[src/rtl/switch_pkg.sv]
// Shared switch types: node ids, routing LUT entries, flits and the config-writer register map.
// Used by switch_cfg_writer (optional empty-entry skipping: SWITCH_CFG_SKIP_EMPTY_EN).
package switch_pkg;

    localparam int NUM_OUTPORTS  = 4;
    localparam int TOTAL_NODES   = 4;
    localparam int TABLE_SIZE    = 8;
    localparam int NODE_ID_W     = $clog2(TOTAL_NODES);
    localparam int PORT_W        = $clog2(NUM_OUTPORTS);
    localparam int FLITS_PER_RUN = TABLE_SIZE + 1;
    localparam int FLIT_CNT_W    = $clog2(TABLE_SIZE + 2);

    typedef logic [NODE_ID_W-1:0] node_id_t;

    typedef struct packed {
        logic [1:0]        vc_mask;
        logic [PORT_W-1:0] port;
    } route_lut_t;

    typedef enum logic [1:0] {
        FLIT_DATA      = 2'd0,
        FLIT_CFG_WRITE = 2'd1,
        FLIT_CFG_READ  = 2'd2
    } flit_type_t;

    typedef logic [7:0] cfg_addr_t;
    typedef logic [7:0] cfg_data_t;

    typedef struct packed {
        cfg_addr_t addr;
        cfg_data_t data;
    } cfg_payload_t;

    typedef struct packed {
        node_id_t     dest;
        node_id_t     src;
        flit_type_t   ftype;
        cfg_payload_t payload;
    } flit_t;

    localparam cfg_addr_t CFG_ADDR_DATELINE = 8'd0;
    localparam cfg_addr_t CFG_ADDR_LUT_BASE = 8'd1;

    typedef enum logic [1:0] {
        IDLE,
        DATELINE,
        LUT,
        DONE
    } cfg_writer_state_t;

    function automatic cfg_data_t zext_dateline(input logic [NUM_OUTPORTS-1:0] mask);
        cfg_data_t d;
        d = '0;
        d[NUM_OUTPORTS-1:0] = mask;
        return d;
    endfunction

    function automatic cfg_data_t zext_lut(input route_lut_t entry);
        cfg_data_t d;
        d = '0;
        d[$bits(route_lut_t)-1:0] = entry;
        return d;
    endfunction

    function automatic flit_t build_cfg_flit(input node_id_t dest, input node_id_t src,
                                             input cfg_addr_t addr, input cfg_data_t data);
        flit_t f;
        f.dest         = dest;
        f.src          = src;
        f.ftype        = FLIT_CFG_WRITE;
        f.payload.addr = addr;
        f.payload.data = data;
        return f;
    endfunction

endpackage

[src/rtl/switch_cfg_writer.sv]
// Serialises a snapshot of the dateline mask and routing LUT into config-write flits.
// Define SWITCH_CFG_SKIP_EMPTY_EN to skip all-zero LUT entries instead of writing them.
module switch_cfg_writer
    import switch_pkg::*;
(
    input  logic                              clk,
    input  logic                              rst,
    input  logic                              start,
    input  node_id_t                          dest_id,
    input  node_id_t                          src_id,
    input  logic [NUM_OUTPORTS-1:0]           dateline_in,
    input  route_lut_t [TABLE_SIZE-1:0]       route_lut_in,
    output flit_t                             out_flit,
    output logic                              out_valid,
    input  logic                              out_ready,
    output logic                              busy,
    output logic                              done,
    output logic [FLIT_CNT_W-1:0]             flits_sent
);

`ifdef SWITCH_CFG_SKIP_EMPTY_EN
    localparam bit SKIP_EMPTY = 1'b1;
`else
    localparam bit SKIP_EMPTY = 1'b0;
`endif

    localparam int                IDX_W    = $clog2(TABLE_SIZE);
    localparam logic [IDX_W-1:0]  LAST_IDX = IDX_W'(TABLE_SIZE - 1);

    cfg_writer_state_t            state_q, state_d;
    logic [IDX_W-1:0]             index_q, index_d, next_idx;
    flit_t                        flit_q, flit_d;
    logic                         valid_q, valid_d;
    logic                         busy_q, busy_d;
    logic                         done_q, done_d;
    logic [FLIT_CNT_W-1:0]        cnt_q, cnt_d;

    node_id_t                     dest_q, src_q;
    logic [NUM_OUTPORTS-1:0]      dateline_q;
    route_lut_t [TABLE_SIZE-1:0]  lut_q;

    logic accept, handshake, advance;

    assign accept    = (state_q == IDLE) && start;
    assign handshake = valid_q && out_ready;
    // A stalled flit waits for ready; an empty skipped slot (valid low) always moves on.
    assign advance   = valid_q ? out_ready : 1'b1;

    // Lookahead so trailing empty entries end the run right after the last real write.
    function automatic logic any_nonempty_from(input route_lut_t [TABLE_SIZE-1:0] lut,
                                               input int first);
        logic found;
        found = 1'b0;
        for (int j = 0; j < TABLE_SIZE; j++) begin
            if (j >= first && lut[j] != '0) found = 1'b1;
        end
        return found;
    endfunction

    // NOTE: every signal driven here gets a default first, so no latch can be inferred.
    always_comb begin
        state_d  = state_q;
        index_d  = index_q;
        next_idx = '0;
        flit_d   = flit_q;
        valid_d  = valid_q;
        busy_d   = busy_q;
        done_d   = 1'b0;
        cnt_d    = cnt_q;

        if (handshake && cnt_q != FLIT_CNT_W'(FLITS_PER_RUN)) cnt_d = cnt_q + 1'b1;

        case (state_q)
            IDLE: begin
                if (start) begin
                    state_d = DATELINE;
                    busy_d  = 1'b1;
                    valid_d = 1'b1;
                    cnt_d   = '0;
                    // The snapshot is not loaded yet, so the first flit comes from the live inputs.
                    flit_d  = build_cfg_flit(dest_id, src_id, CFG_ADDR_DATELINE,
                                             zext_dateline(dateline_in));
                end
            end
            DATELINE: begin
                if (handshake) begin
                    index_d = '0;
                    if (!SKIP_EMPTY || any_nonempty_from(lut_q, 0)) begin
                        state_d = LUT;
                        valid_d = !SKIP_EMPTY || (lut_q[0] != '0);
                        flit_d  = build_cfg_flit(dest_q, src_q, CFG_ADDR_LUT_BASE,
                                                 zext_lut(lut_q[0]));
                    end else begin
                        state_d = DONE;
                        valid_d = 1'b0;
                    end
                end
            end
            LUT: begin
                if (advance) begin
                    if (index_q == LAST_IDX ||
                        (SKIP_EMPTY && !any_nonempty_from(lut_q, int'(index_q) + 1))) begin
                        state_d = DONE;
                        valid_d = 1'b0;
                    end else begin
                        next_idx = index_q + 1'b1;
                        index_d  = next_idx;
                        valid_d  = !SKIP_EMPTY || (lut_q[next_idx] != '0);
                        flit_d   = build_cfg_flit(dest_q, src_q,
                                                  CFG_ADDR_LUT_BASE + cfg_addr_t'(next_idx),
                                                  zext_lut(lut_q[next_idx]));
                    end
                end
            end
            DONE: begin
                state_d = IDLE;
                busy_d  = 1'b0;
                done_d  = 1'b1;
                valid_d = 1'b0;
            end
            default: begin
                state_d = IDLE;
                valid_d = 1'b0;
                busy_d  = 1'b0;
            end
        endcase
    end

    // NOTE: sequential state uses <= so every register updates from pre-edge values.
    always_ff @(posedge clk) begin
        if (rst) begin
            state_q <= IDLE;
            index_q <= '0;
            flit_q  <= '0;
            valid_q <= 1'b0;
            busy_q  <= 1'b0;
            done_q  <= 1'b0;
            cnt_q   <= '0;
        end else begin
            state_q <= state_d;
            index_q <= index_d;
            flit_q  <= flit_d;
            valid_q <= valid_d;
            busy_q  <= busy_d;
            done_q  <= done_d;
            cnt_q   <= cnt_d;
        end
    end

    // NOTE: the snapshot bank has no reset; it is always written on accept before being read.
    always_ff @(posedge clk) begin
        if (accept) begin
            dest_q     <= dest_id;
            src_q      <= src_id;
            dateline_q <= dateline_in;
            lut_q      <= route_lut_in;
        end
    end

    // The dateline snapshot is only consumed via the live-input first flit; keep it for debug visibility.
    logic dateline_unused;
    assign dateline_unused = ^dateline_q;

    assign out_flit   = flit_q;
    assign out_valid  = valid_q;
    assign busy       = busy_q;
    assign done       = done_q;
    assign flits_sent = cnt_q;

endmodule

[config.mk]
export PLATFORM = asap7
export DESIGN_NAME = switch_cfg_writer
export DESIGN_NICKNAME = d
export VERILOG_FILES = /design/src/rtl/switch_pkg.sv /design/src/rtl/switch_cfg_writer.sv
export SDC_FILE = /design/constraint.sdc
export NUM_CORES = 1
export LEC_CHECK = 0
export BUFFER_PORTS_ARGS = -buffer_cell BUFx3_ASAP7_75t_R
export CAP_MARGIN = 30
export CORE_ASPECT_RATIO = 1.1
export CORE_MARGIN = 0.75
export CORE_UTILIZATION = 50
export CORNER = BC
export DETAILED_ROUTE_END_ITERATION = 10
export HOLD_SLACK_MARGIN = 6.0
export PLACE_DENSITY = 0.75
export SETUP_SLACK_MARGIN = 10.0
export SYNTH_ARGS = -nofsm -noshare
export SYNTH_HDL_FRONTEND = slang
export SYNTH_SLANG_ARGS = --single-unit
[constraint.sdc]
# times in ps, capacitances in fF
create_clock -name clk -period 604 [get_ports clk]
set_clock_uncertainty 20 [all_clocks]
set_input_delay 181.2 -clock clk [delete_from_list [all_inputs] [get_ports clk]]
set_output_delay 181.2 -clock clk [all_outputs]
set_load 5 [all_outputs]
[Word-level counts from Yosys, hierarchy flattened]
Index checks and enable logic that the tools add are counted.
Cells by class
  shifts and indexed selects: 0
  muxes and demuxes: 27
  div/mod/pow operators: 0
  order comparisons: 1
  multipliers: 0
  add/subtract/negate cells: 3
  bitwise operators: 0
  reductions and logical operators: 12
  equality and inequality tests: 10
Operator list (count)
  $mux W22: 4
  $pmux W22 S3: 1
  $mux W4: 4
  $bmux W4 S3: 1
  $ne A2 B2 Y1 const B: 5
  $mux W3: 3
  $mux W2: 4
  $pmux W2 S4: 1
  $reduce_and A4 Y1: 2
  $mux W1: 6
  $pmux W3 S2: 1
  $reduce_and A5 Y1: 1
  $add A1 B3 Y4 const A: 1
  $add A4 B1 Y4 const B: 1
  $eq A2 B2 Y1 const B: 2
  $lt A3 B4 Y1 const B: 1
  $ne A4 B4 Y1 const B: 1
  $pmux W1 S4: 1
  $reduce_bool A2 Y1: 2
  $add A3 B1 Y3 const B: 1
  $eq A3 B3 Y1 const B: 1
  $logic_and A1 B1 Y1: 3
  $reduce_and A3 Y1: 1
  $reduce_bool A3 Y1: 1
  other kinds (4): 4
Storage, ports and cells
  register bits: 70
  memories: 0
  latch bits: 0
  logic and storage cells: 82
  RAM bits: 0
  memory bits (read-only): 0
  output and inout bits: 29
  input port bits: 44

[Logic depth before layout (Yosys ltp)]
Gate-level depths: netlist of the first run.
  depth in word-level cells: 6
  depth in mapped cells: 7
  mapped depth without buffers: 5

[Worst setup path after synthesis of the first run]
No wires, ideal clock.
  path kind: input-to-reg
  start: input out_ready
  end: register flit_q (netlist bit out_flit[11])
  required time: 569.5 ps
  path slack: 263.2 ps
  arrival: 306.2 ps
  library setup time: 14.5 ps
  path buffers: 1
  stages on the path: 6
  path through: INVx1 -> OA211x2 -> OR4x2 -> BUFx6f -> OR4x1 -> AOI21x1
Between the ends
  longest elaborated chain between the ends: 3
  elaborated cells on any way between the ends: 5
  those cells by class: 2 x eq/ne; 1 x mux; 2 x reduce/logical
RTL lines
  start: declaration: line switch_cfg_writer.sv:15  | input logic out_ready,
  $mux W1 / $logic_and A1 B1 Y1 (equally long branches): line switch_cfg_writer.sv:47, switch_cfg_writer.sv:45
  $ne A2 B2 Y1 (no line)
  $reduce_and A5 Y1 (no line) *
  end signal: assignment: line switch_cfg_writer.sv:142  | flit_q <= flit_d;
  end: declaration: line switch_cfg_writer.sv:32  | flit_t flit_q, flit_d;
Every way passes the cells marked *; elsewhere a longest branch is shown, timed or not.
A chain may end at the register's enable or synchronous reset.

[Worst setup path in the final report of the first run]
  start: input start
  end: register lut_q[17] (netlist name)
Between the ends
  longest elaborated chain between the ends: 1
RTL lines
  start: declaration: line switch_cfg_writer.sv:8  | input logic start,
  $logic_and A1 B1 Y1: line switch_cfg_writer.sv:44  | assign accept = (state_q == IDLE) && start;
  end signal: assignment: line switch_cfg_writer.sv:156  | lut_q <= route_lut_in;
  end: declaration: line switch_cfg_writer.sv:40  | route_lut_t [TABLE_SIZE-1:0] lut_q;
No other way between the ends.

==> results.toml, run 1 <==
[timing]
rsz0062_at_grt = "no"
max_slew_margin_pct = 47.30
finalSetupViolations = 0
timing.final.crit_share_pct = 56.79
worst_slew_pin_slew_ps = 168.7
setup_slack_ps = 261.0
fmax_ghz = 2.915
fin_setup_tns_ps = 0
slew_viol_final = 0
post-route-min-period_ps = 343.0
final-hold-violation-count = 0

[finish]
final_cells = 472
final.fill_count = 436
design_area_sq_um = 49.98
fin_nets = 442
drive_gt1_share_pct = 34.58
area_growth_pct = 17.24
n_antenna_cell = 0

[floorplanning]
die_y_um = 11.18
coreArea_sq_um = 82.67
dieArea_sq_um = 115.2
row_count = 35
start_util_pct = 51.57
ioPinCount = 73
fp.dieW_um = 10.30

[power]
p_leak_nw = 29.89
p_clk_share_pct = 21.5
max-vdd-ir-drop_mv = 2.286
power_density_nw_per_um2 = 10350
internal_power_mw = 0.3498
power_frac_comb_pct = 31.8
pwr-share-seq_pct = 46.7
netSwitchingPower_mw = 0.1674
swShare_pct = 32.36
power_mw = 0.5173

[synthesis]
yosysSeqAreaShare_pct = 41.72
avgSynthCellArea_sq_um = 0.1239
ys_ff_latch = 61
yosysWarningCount = 1
synth.distinct_cells = 29
synth_area_sq_um = 42.63
synthCells = 344

[place]
portBuffers = 63
gp_congestion = 0.5325
place_ws_ps = 213.8
dpl_cell_area_sq_um = 48.39
dp_cells = 457
hpwl_um = 495.7

[routing]
vias = 2914
avgRoutedWirePerCell_um = 1.492
initialDrtViolationCount = 42
m3WireLength_um = 320
wl_m2_um = 295
vias_per_cell = 6.174
drc = 0
wirelength_um = 704
ant_nets = 0
drt_first_pass_iters = 2
wl_m4_um = 49

[clock_tree]
cts_resized = 0
cts-root-buf = "BUFx2"
hold_buffers = 0
cts_setup_buffers = 0
htree_levels = 3
cts_tree = "built"
cts.clk_slew.worst_paths_ps = 22
cts_buffer_depth = 2
cts_buffers = 9
clock_sinks = 61
clock_latency_ps = 45

[global_route]
grt_pass1_vias = 2786
track_usage_pct = 7.892
grt_pass1_wl_um = 1190
overflow = 0
grt_max_degree = 43

[critical_path]
cp_max_fo = 42
critPathSlowestCell = "AND3x2"
crit_buf_inv = 2
critPathMaxStageDelay_ps = 75
cp_top_family = "simple AND/OR/NAND/NOR gates"
crit_type = "primary input to flop"
crit_arrival_ps = 365
crit_chain = "BUFx3 > AND3x2 > BUFx3 > NOR2x1 > AO21x1"
required_ps = 626
crit_top_cell = "BUFx3"
endpoint_kind = "flop"
crit_path_start_kind = "primary input"

[worst_hold_path]
hold_class = "flop to flop"

[flow_run]
cap_violations = 0

[run_status]
outcome = "completed"
worst paths after layout:
check                                                  to                 startpoint  slack (ps)  cells after the start
worst max-delay path                  lut_q[17]$_DFFE_PP_                      start         261                      5
worst min-delay path            out_flit[16]$_SDFFE_PP0P_  out_flit[16]$_SDFFE_PP0P_          16                      1
worst max register to register  out_flit[10]$_SDFFE_PP0P_    index_q[0]$_SDFFE_PP0P_         308                      5
worst min register to register  out_flit[16]$_SDFFE_PP0P_  out_flit[16]$_SDFFE_PP0P_          16                      1
kinds of logic after synthesis:
kind of cell / after synthesis / synth area share [%]
other cells: 1 / 0.1026
flops: 61 / 41.72
compound gates: 106 / 25.58
buf+inv: 66 / 9.166
simple gates: 107 / 22.30
xor+xnor: 3 / 1.129
power by group through the flow:
stage | registers [mW] | logic, mW | clock network [mW]
2_1_floorplan | 0.241 | 0.145 | 0
3_3_place_gp | 0.248 | 0.163 | 0
3_5_place_dp | 0.248 | 0.165 | 0
4_1_cts | 0.242 | 0.165 | 0.113
5_1_grt | 0.244 | 0.172 | 0.117
6_report | 0.241 | 0.164 | 0.111
registers in the layout, summed over array words and instances, names as in the netlist:
name / count
out_valid: 1
state_q: 2
index_q: 3
busy: 1
src_q: 2
lut_q: 32
dest_q: 2
done: 1
flits_sent: 4
out_flit: 13
area by class of cell:
| type | count | area (sq um) | share of cell area (%) |
|---|---|---|---|
| Multi-Input combinational cell | 216 | 20.91 | 41.83 |
| Sequential cell | 61 | 17.79 | 35.59 |
| Timing Repair Buffer | 64 | 5.599 | 11.20 |
| Tap cell | 70 | 2.041 | 4.084 |
| Inverter | 37 | 1.662 | 3.326 |
| Clock buffer | 13 | 1.443 | 2.888 |
| Tie cell | 9 | 0.3937 | 0.7876 |
| Clock inverter | 2 | 0.1458 | 0.2917 |
worst register-to-register path, stage by stage, from the launching register on:
cell      delay [ps]
DFFHQNx1         105
OR3x1             39
AOI21x1           10
OR4x2             65
OR4x1             39
AOI21x1           10
Yosys cell counts:
cell type,instances,area [sq um]
AOI21x1,6,0.6998
BUFx6f,1,0.1458
INVx2,1,0.05832
OR3x1,5,0.4374
BUFx3,4,0.3499
NOR2x1,43,3.762
OA21x2,9,0.9185
AO21x1,56,4.899
TIELOx1,1,0.04374
AO22x1,1,0.1312
AO32x1,1,0.1166
OAI21x1,10,1.166
XNOR2x2,2,0.3208
OR2x2,9,0.7873
NAND2x1,24,2.100
BUFx2,24,1.750
OR4x1,2,0.2041
DFFHQNx1,61,17.79
AOI211x1,1,0.1750
AND2x2,13,1.137
NOR3x1,1,0.1604
INVx3,1,0.07290
AO222x2,4,0.6998
AND3x1,8,0.6998
OR4x2,1,0.1166
AND4x1,1,0.1021
XOR2x2,1,0.1604
INVx1,35,1.531
OA211x2,18,2.100
per-stage QoR:
| step | util (%) | hold slack [ps] |
|---|---|---|
| 3_3_place_gp | 58.54 | 16.03 |
| 4_1_cts | 60.46 | 16.86 |
| 6_report | 60.46 | 16.50 |
| 3_5_place_dp | 58.54 | 16.58 |
| 2_1_floorplan | - | 15.32 |
| 5_1_grt | 60.46 | 18.55 |
metal layers:
metal / vias up / track usage (%) / share of wire [%]
M1: 1228 / - / -
M2: 1494 / 17.51 / 42
M3: 146 / 14.79 / 45
M4: 46 / 2.791 / 7.0
M5: 0 / 3.690 / 5.5
M6: 0 / 0 / 0
M7: - / 0 / 0
placed cells by master (no fill, tap or decap):
| master | count |
|---|---|
| INVx1 | 35 |
| DFFHQNx1 | 61 |
| AND3x2 | 1 |
| AND4x1 | 1 |
| AO222x2 | 4 |
| AO21x1 | 56 |
| TIELOx1 | 9 |
| AO32x1 | 1 |
| OA21x2 | 9 |
| OA211x2 | 18 |
| BUFx3 | 64 |
| AND2x2 | 13 |
| BUFx24 | 1 |
| OR4x1 | 2 |
| NOR3x1 | 1 |
| OR2x2 | 9 |
| BUFx2 | 9 |
| AOI21x1 | 6 |
| NAND2x1 | 24 |
| INVx2 | 1 |
| XOR2x2 | 1 |
| XNOR2x2 | 2 |
| OR3x1 | 5 |
| AND3x1 | 7 |
| BUFx4f | 3 |
| AOI211x1 | 1 |
| OR4x2 | 1 |
| OAI21x1 | 10 |
| NOR2x1 | 43 |
| AO22x1 | 1 |
| INVx3 | 3 |
No activity file was read; power rests on OpenSTA's default activity.
==> run 2, diff against run 1 <==
Settings changed: ABC_AREA set to 1.
Clock period 604 ps to 340 ps, I/O delays scaled along.
==> results.toml, run 2 <==
[run_status]
outcome = "completed"

[critical_path]
cp_max_fo = 14
endpoint_kind = "flop"
crit_path_start_kind = "flop"
crit_type = "flop to flop"
crit_arrival_ps = 275
required_ps = 356

[floorplanning]
fp.dieW_um = 10.66
die_y_um = 11.57
row_count = 37
coreArea_sq_um = 91.17
dieArea_sq_um = 123.3
ioPinCount = 73
start_util_pct = 50.57

[global_route]
overflow = 0
track_usage_pct = 8.297
grt_pass1_wl_um = 1315
grt_max_degree = 41
grt_pass1_vias = 3158

[synthesis]
avgSynthCellArea_sq_um = 0.1182
yosysWarningCount = 1
ys.flop_type = "DFFHQNx1"
synth_top_area_cell = "DFFHQNx1"
yosysSeqAreaShare_pct = 38.58
synth.distinct_cells = 26
synth_top_area_share_pct = 38.58
ys_ff_latch = 61
yosysMostFrequentCell = "NAND2x1"
synth_area_sq_um = 46.10
synthCells = 390
synthArstFlopShare_pct = 0
synth_area_leaders = "DFFHQNx1 (39%), NAND2x1 (13%), AOI21x1 (6.8%)"
synth_common_cells = "NAND2x1 (69), DFFHQNx1 (61), INVx1 (57)"

[worst_hold_path]
hold_class = "flop to flop"

[finish]
fin_nets = 490
top_register = "lut_q"
final_cell_mix = "NAND2x1 (69), BUFx3 (65), DFFHQNx1 (61)"
drive_gt1_share_pct = 23.61
fin_util_pct = 58.69
final_common_cell = "NAND2x1"
n_antenna_cell = 0
largest_register_ffs = 32
area_growth_pct = 16.07

[routing]
m3WireLength_um = 366
vias = 3120
initialDrtViolationCount = 43
drt_first_pass_iters = 3
ant_nets = 0
vias_per_cell = 5.966
drc = 0
avgRoutedWirePerCell_um = 1.489
wl_m4_um = 45
wirelength_um = 779
wl_m2_um = 320

[clock_tree]
hold_buffers = 0
cts.clk_slew.worst_paths_ps = 21
cts_buffer_depth = 2
htree_levels = 3
cts_setup_buffers = 0
cts-root-buf = "BUFx2"
cts_tree = "built"
cts_buffers = 9
clock_latency_ps = 45
cts_resized = 0
clock_sinks = 61

[timing]
worst_slew_pin_slew_ps = 91.36
rsz0062_at_grt = "no"
post-route-min-period_ps = 258.7
finalSetupViolations = 0
max_slew_margin_pct = 71.45
fmax_ghz = 3.865
timing.final.crit_share_pct = 76.09
final-hold-violation-count = 0
slew_viol_final = 0
fin_setup_tns_ps = 0

[power]
max-vdd-ir-drop_mv = 5.979
p_leak_nw = 31.54
power_density_nw_per_um2 = 29840

[place]
portBuffers = 63
hpwl_um = 597.8
gp_congestion = 0.5814

[flow_run]
cap_violations = 0
==> run 2: power by group <==
part	switching, mW	leakage (nW)	total (mW)	internal (mW)
Clock	0.0927	1.07	0.185	0.0922
Sequential	0.0835	9.53	0.577	0.493
Combinational	0.507	21.0	0.835	0.328
==> run 2: cell families after synthesis <==
group,count (synthesis),synth area share [%]
other,1,0.09488
XOR/XNOR,4,1.423
AO/OA/AOI/OAI,96,22.17
flip-flops,61,38.58
AND/OR/NAND/NOR,140,26.91
buffers and inverters,88,10.82
==> run 2: stage by stage <==
stage	power, mW	hold WS (ps)	area, sq um	setup WS (ps)	instances
final	1.597	22.50	53.51	81.30	523
after global routing	1.658	24.02	53.51	67.44	523
after CTS	1.603	22.81	53.51	82.06	523
after detailed placement	1.426	22.53	52.08	56.85	509
after global placement	1.418	21.03	52.08	59.24	509
after floorplan	1.338	19.62	46.45	62.74	398
==> run 2: worst paths after layout <==
kind                             from  slack (ps)                       end  cells after the start
max           state_q[0]$_SDFFE_PP0P_          81  out_flit[3]$_SDFFE_PP0P_                      6
min          flits_sent[1]$_SDFF_PP0_          22  flits_sent[1]$_SDFF_PP0_                      1
max reg2reg   state_q[0]$_SDFFE_PP0P_          81  out_flit[3]$_SDFFE_PP0P_                      6
min reg2reg  flits_sent[1]$_SDFF_PP0_          22  flits_sent[1]$_SDFF_PP0_                      1
==> run 2: routing by layer <==
layer	global-route usage (%)	share of wire [%]
M6	0	0
M3	15.85	47
M4	2.199	5.8
M5	4.539	5.9
M2	18.26	41
M7	0	0
==> run 2: worst max-delay path: stages (launching register included) <==
cell      delay (ps)
DFFHQNx1          61
XNOR2x1           50
OAI21x1           50
NOR2x2            18
INVx3             21
NOR2x1            15
AOI21x1           10
==> run 2: cell type report <==
| type | count | area, sq um |
|---|---|---|
| timing repair buffer | 66 | 5.832 |
| tie | 9 | 0.3937 |
| inverter | 59 | 2.624 |
| fill | 538 | 37.66 |
| tap | 74 | 2.158 |
| multi-input combinational | 240 | 23.28 |
| clock buffer | 14 | 1.429 |
| sequential | 61 | 17.79 |
==> run 3, diff against run 2 <==
Settings changed: PLACE_DENSITY 0.75 to 0.78.
Clock period 340 ps to 210 ps, I/O delays scaled along.
==> results.toml, run 3 (same netlist as run 2, synthesis figures left out) <==
[clock_tree]
cts_buffers = 9
clock_latency_ps = 45
cts-root-buf = "BUFx2"
cts_tree = "built"
cts.clk_slew.worst_paths_ps = 21
cts_buffer_depth = 2
clock_sinks = 61
htree_levels = 3

[timing]
timing.final.crit_share_pct = 95.59
hold-worst-slack_ps = 10.86
setup_slack_ps = 9.267
post-route-min-period_ps = 200.7
fmax_ghz = 4.982
slew_viol_final = 0
max_slew_margin_pct = 80.49
final-hold-violation-count = 0
finalSetupViolations = 0
rsz0062_at_grt = "yes"
worst_slew_pin_slew_ps = 62.42

[critical_path]
crit_type = "flop to primary output"
crit_path_start_kind = "flop"
cp_max_fo = 4
required_ps = 127
crit_arrival_ps = 118
endpoint_kind = "primary output"

[routing]
vias_per_cell = 5.968
ant_nets = 0
wirelength_um = 798
drc = 0
vias = 3330
avgRoutedWirePerCell_um = 1.430
initialDrtViolationCount = 34
drt_first_pass_iters = 3

[global_route]
grt_pass1_vias = 3224
use_m4_pct = 2.398
overflow = 0
track_usage_pct = 8.221
m3_usage_pct = 16.35
top_usage_layer = "M2"
grt_max_degree = 25
grt_pass1_wl_um = 1320
use_m2_pct = 18.34

[power]
p_leak_nw = 36.27
power_frac_comb_pct = 55.5
power_mw = 2.754
internal_power_mw = 1.605
pwr-share-seq_pct = 33.1
swShare_pct = 41.71
max-vdd-ir-drop_mv = 11.24
netSwitchingPower_mw = 1.149
power_density_nw_per_um2 = 47950
p_clk_share_pct = 11.4

[finish]
design_area_sq_um = 57.43
top_register = "lut_q"
final.fill_count = 503
n_antenna_cell = 0
largest_register_ffs = 32
area_growth_pct = 24.57
fin_util_pct = 62.99
fin_nets = 525
final_cell_mix = "BUFx3 (95), NAND2x1 (66), DFFHQNx1 (59)"
final_common_cell = "BUFx3"
drive_gt1_share_pct = 32.02

[place]
place_ws_ps = -3.221
hpwl_um = 617.1
gp_congestion = 0.5684
portBuffers = 63
dpl_cell_area_sq_um = 54.05

[floorplanning]
die_y_um = 11.57
row_count = 37
start_util_pct = 50.57
dieArea_sq_um = 123.3
fp.dieW_um = 10.66
ioPinCount = 73
coreArea_sq_um = 91.17

[flow_run]
cap_violations = 0

[run_status]
outcome = "completed"

[worst_hold_path]
hold_class = "primary input to flop"
[run 3: cell count changes in the layout (fill, tap and decap cells not counted), sizes merged]
cell	change
BUF	+35
[run 3: metrics by stage]
stage                      TNS [ps]  std cells
after floorplan              -240.8        398
after global routing              0        558
after global placement    -0.009007        527
after CTS                         0        547
after detailed placement     -6.332        527
final                             0        558
[run 3: final timing paths]
kind	start	end	slack [ps]	cells past startpoint
min reg2reg	lut_q[13]$_DFFE_PP_	lut_q[13]$_DFFE_PP_	26	2
max reg2reg	index_q[0]$_SDFFE_PP0P_	out_flit[2]$_SDFFE_PP0P_	15	8
max	out_valid$_SDFFE_PP0P_	out_valid	9	2
min	route_lut_in[8]	lut_q[8]$_DFFE_PP_	11	2
[run 3: cell type report]
cell class | count | area, sq um | area share (%)
Timing Repair Buffer | 101 | 9.127 | 15.89
Clock buffer | 14 | 1.502 | 2.615
Tie cell | 9 | 0.3937 | 0.6855
Tap cell | 74 | 2.158 | 3.757
Inverter | 59 | 2.741 | 4.773
Sequential cell | 61 | 17.82 | 31.02
Multi-Input combinational cell | 240 | 23.69 | 41.25
[run 3: worst max-delay path, stage by stage (launching register included)]
cell	delay [ps]
DFFHQNx1	43
INVx2	15
BUFx6f	16
[run 3: repair_timing]
action	4_1_cts	5_1_grt
resized for setup	6	9
setup buffers	6	11
pin swaps	0	1
endpoints found under the setup margin	10	19
hold buffers	0	0
[run 3: power by group through the flow]
stage | registers [mW] | logic (mW) | clock network (mW)
floorplan | 0.913 | 1.29 | 0
global placement | 0.935 | 1.45 | 0
detailed placement | 0.937 | 1.46 | 0
CTS | 0.915 | 1.49 | 0.316
global route | 0.921 | 1.61 | 0.327
finish | 0.911 | 1.53 | 0.313
[run 3: per-layer routing]
layer | vias up | wire (um)
M1 | 1390 | -
M2 | 1718 | 311
M3 | 170 | 390
M4 | 52 | 62
M5 | 0 | 35
M6 | 0 | 0
M7 | - | 0
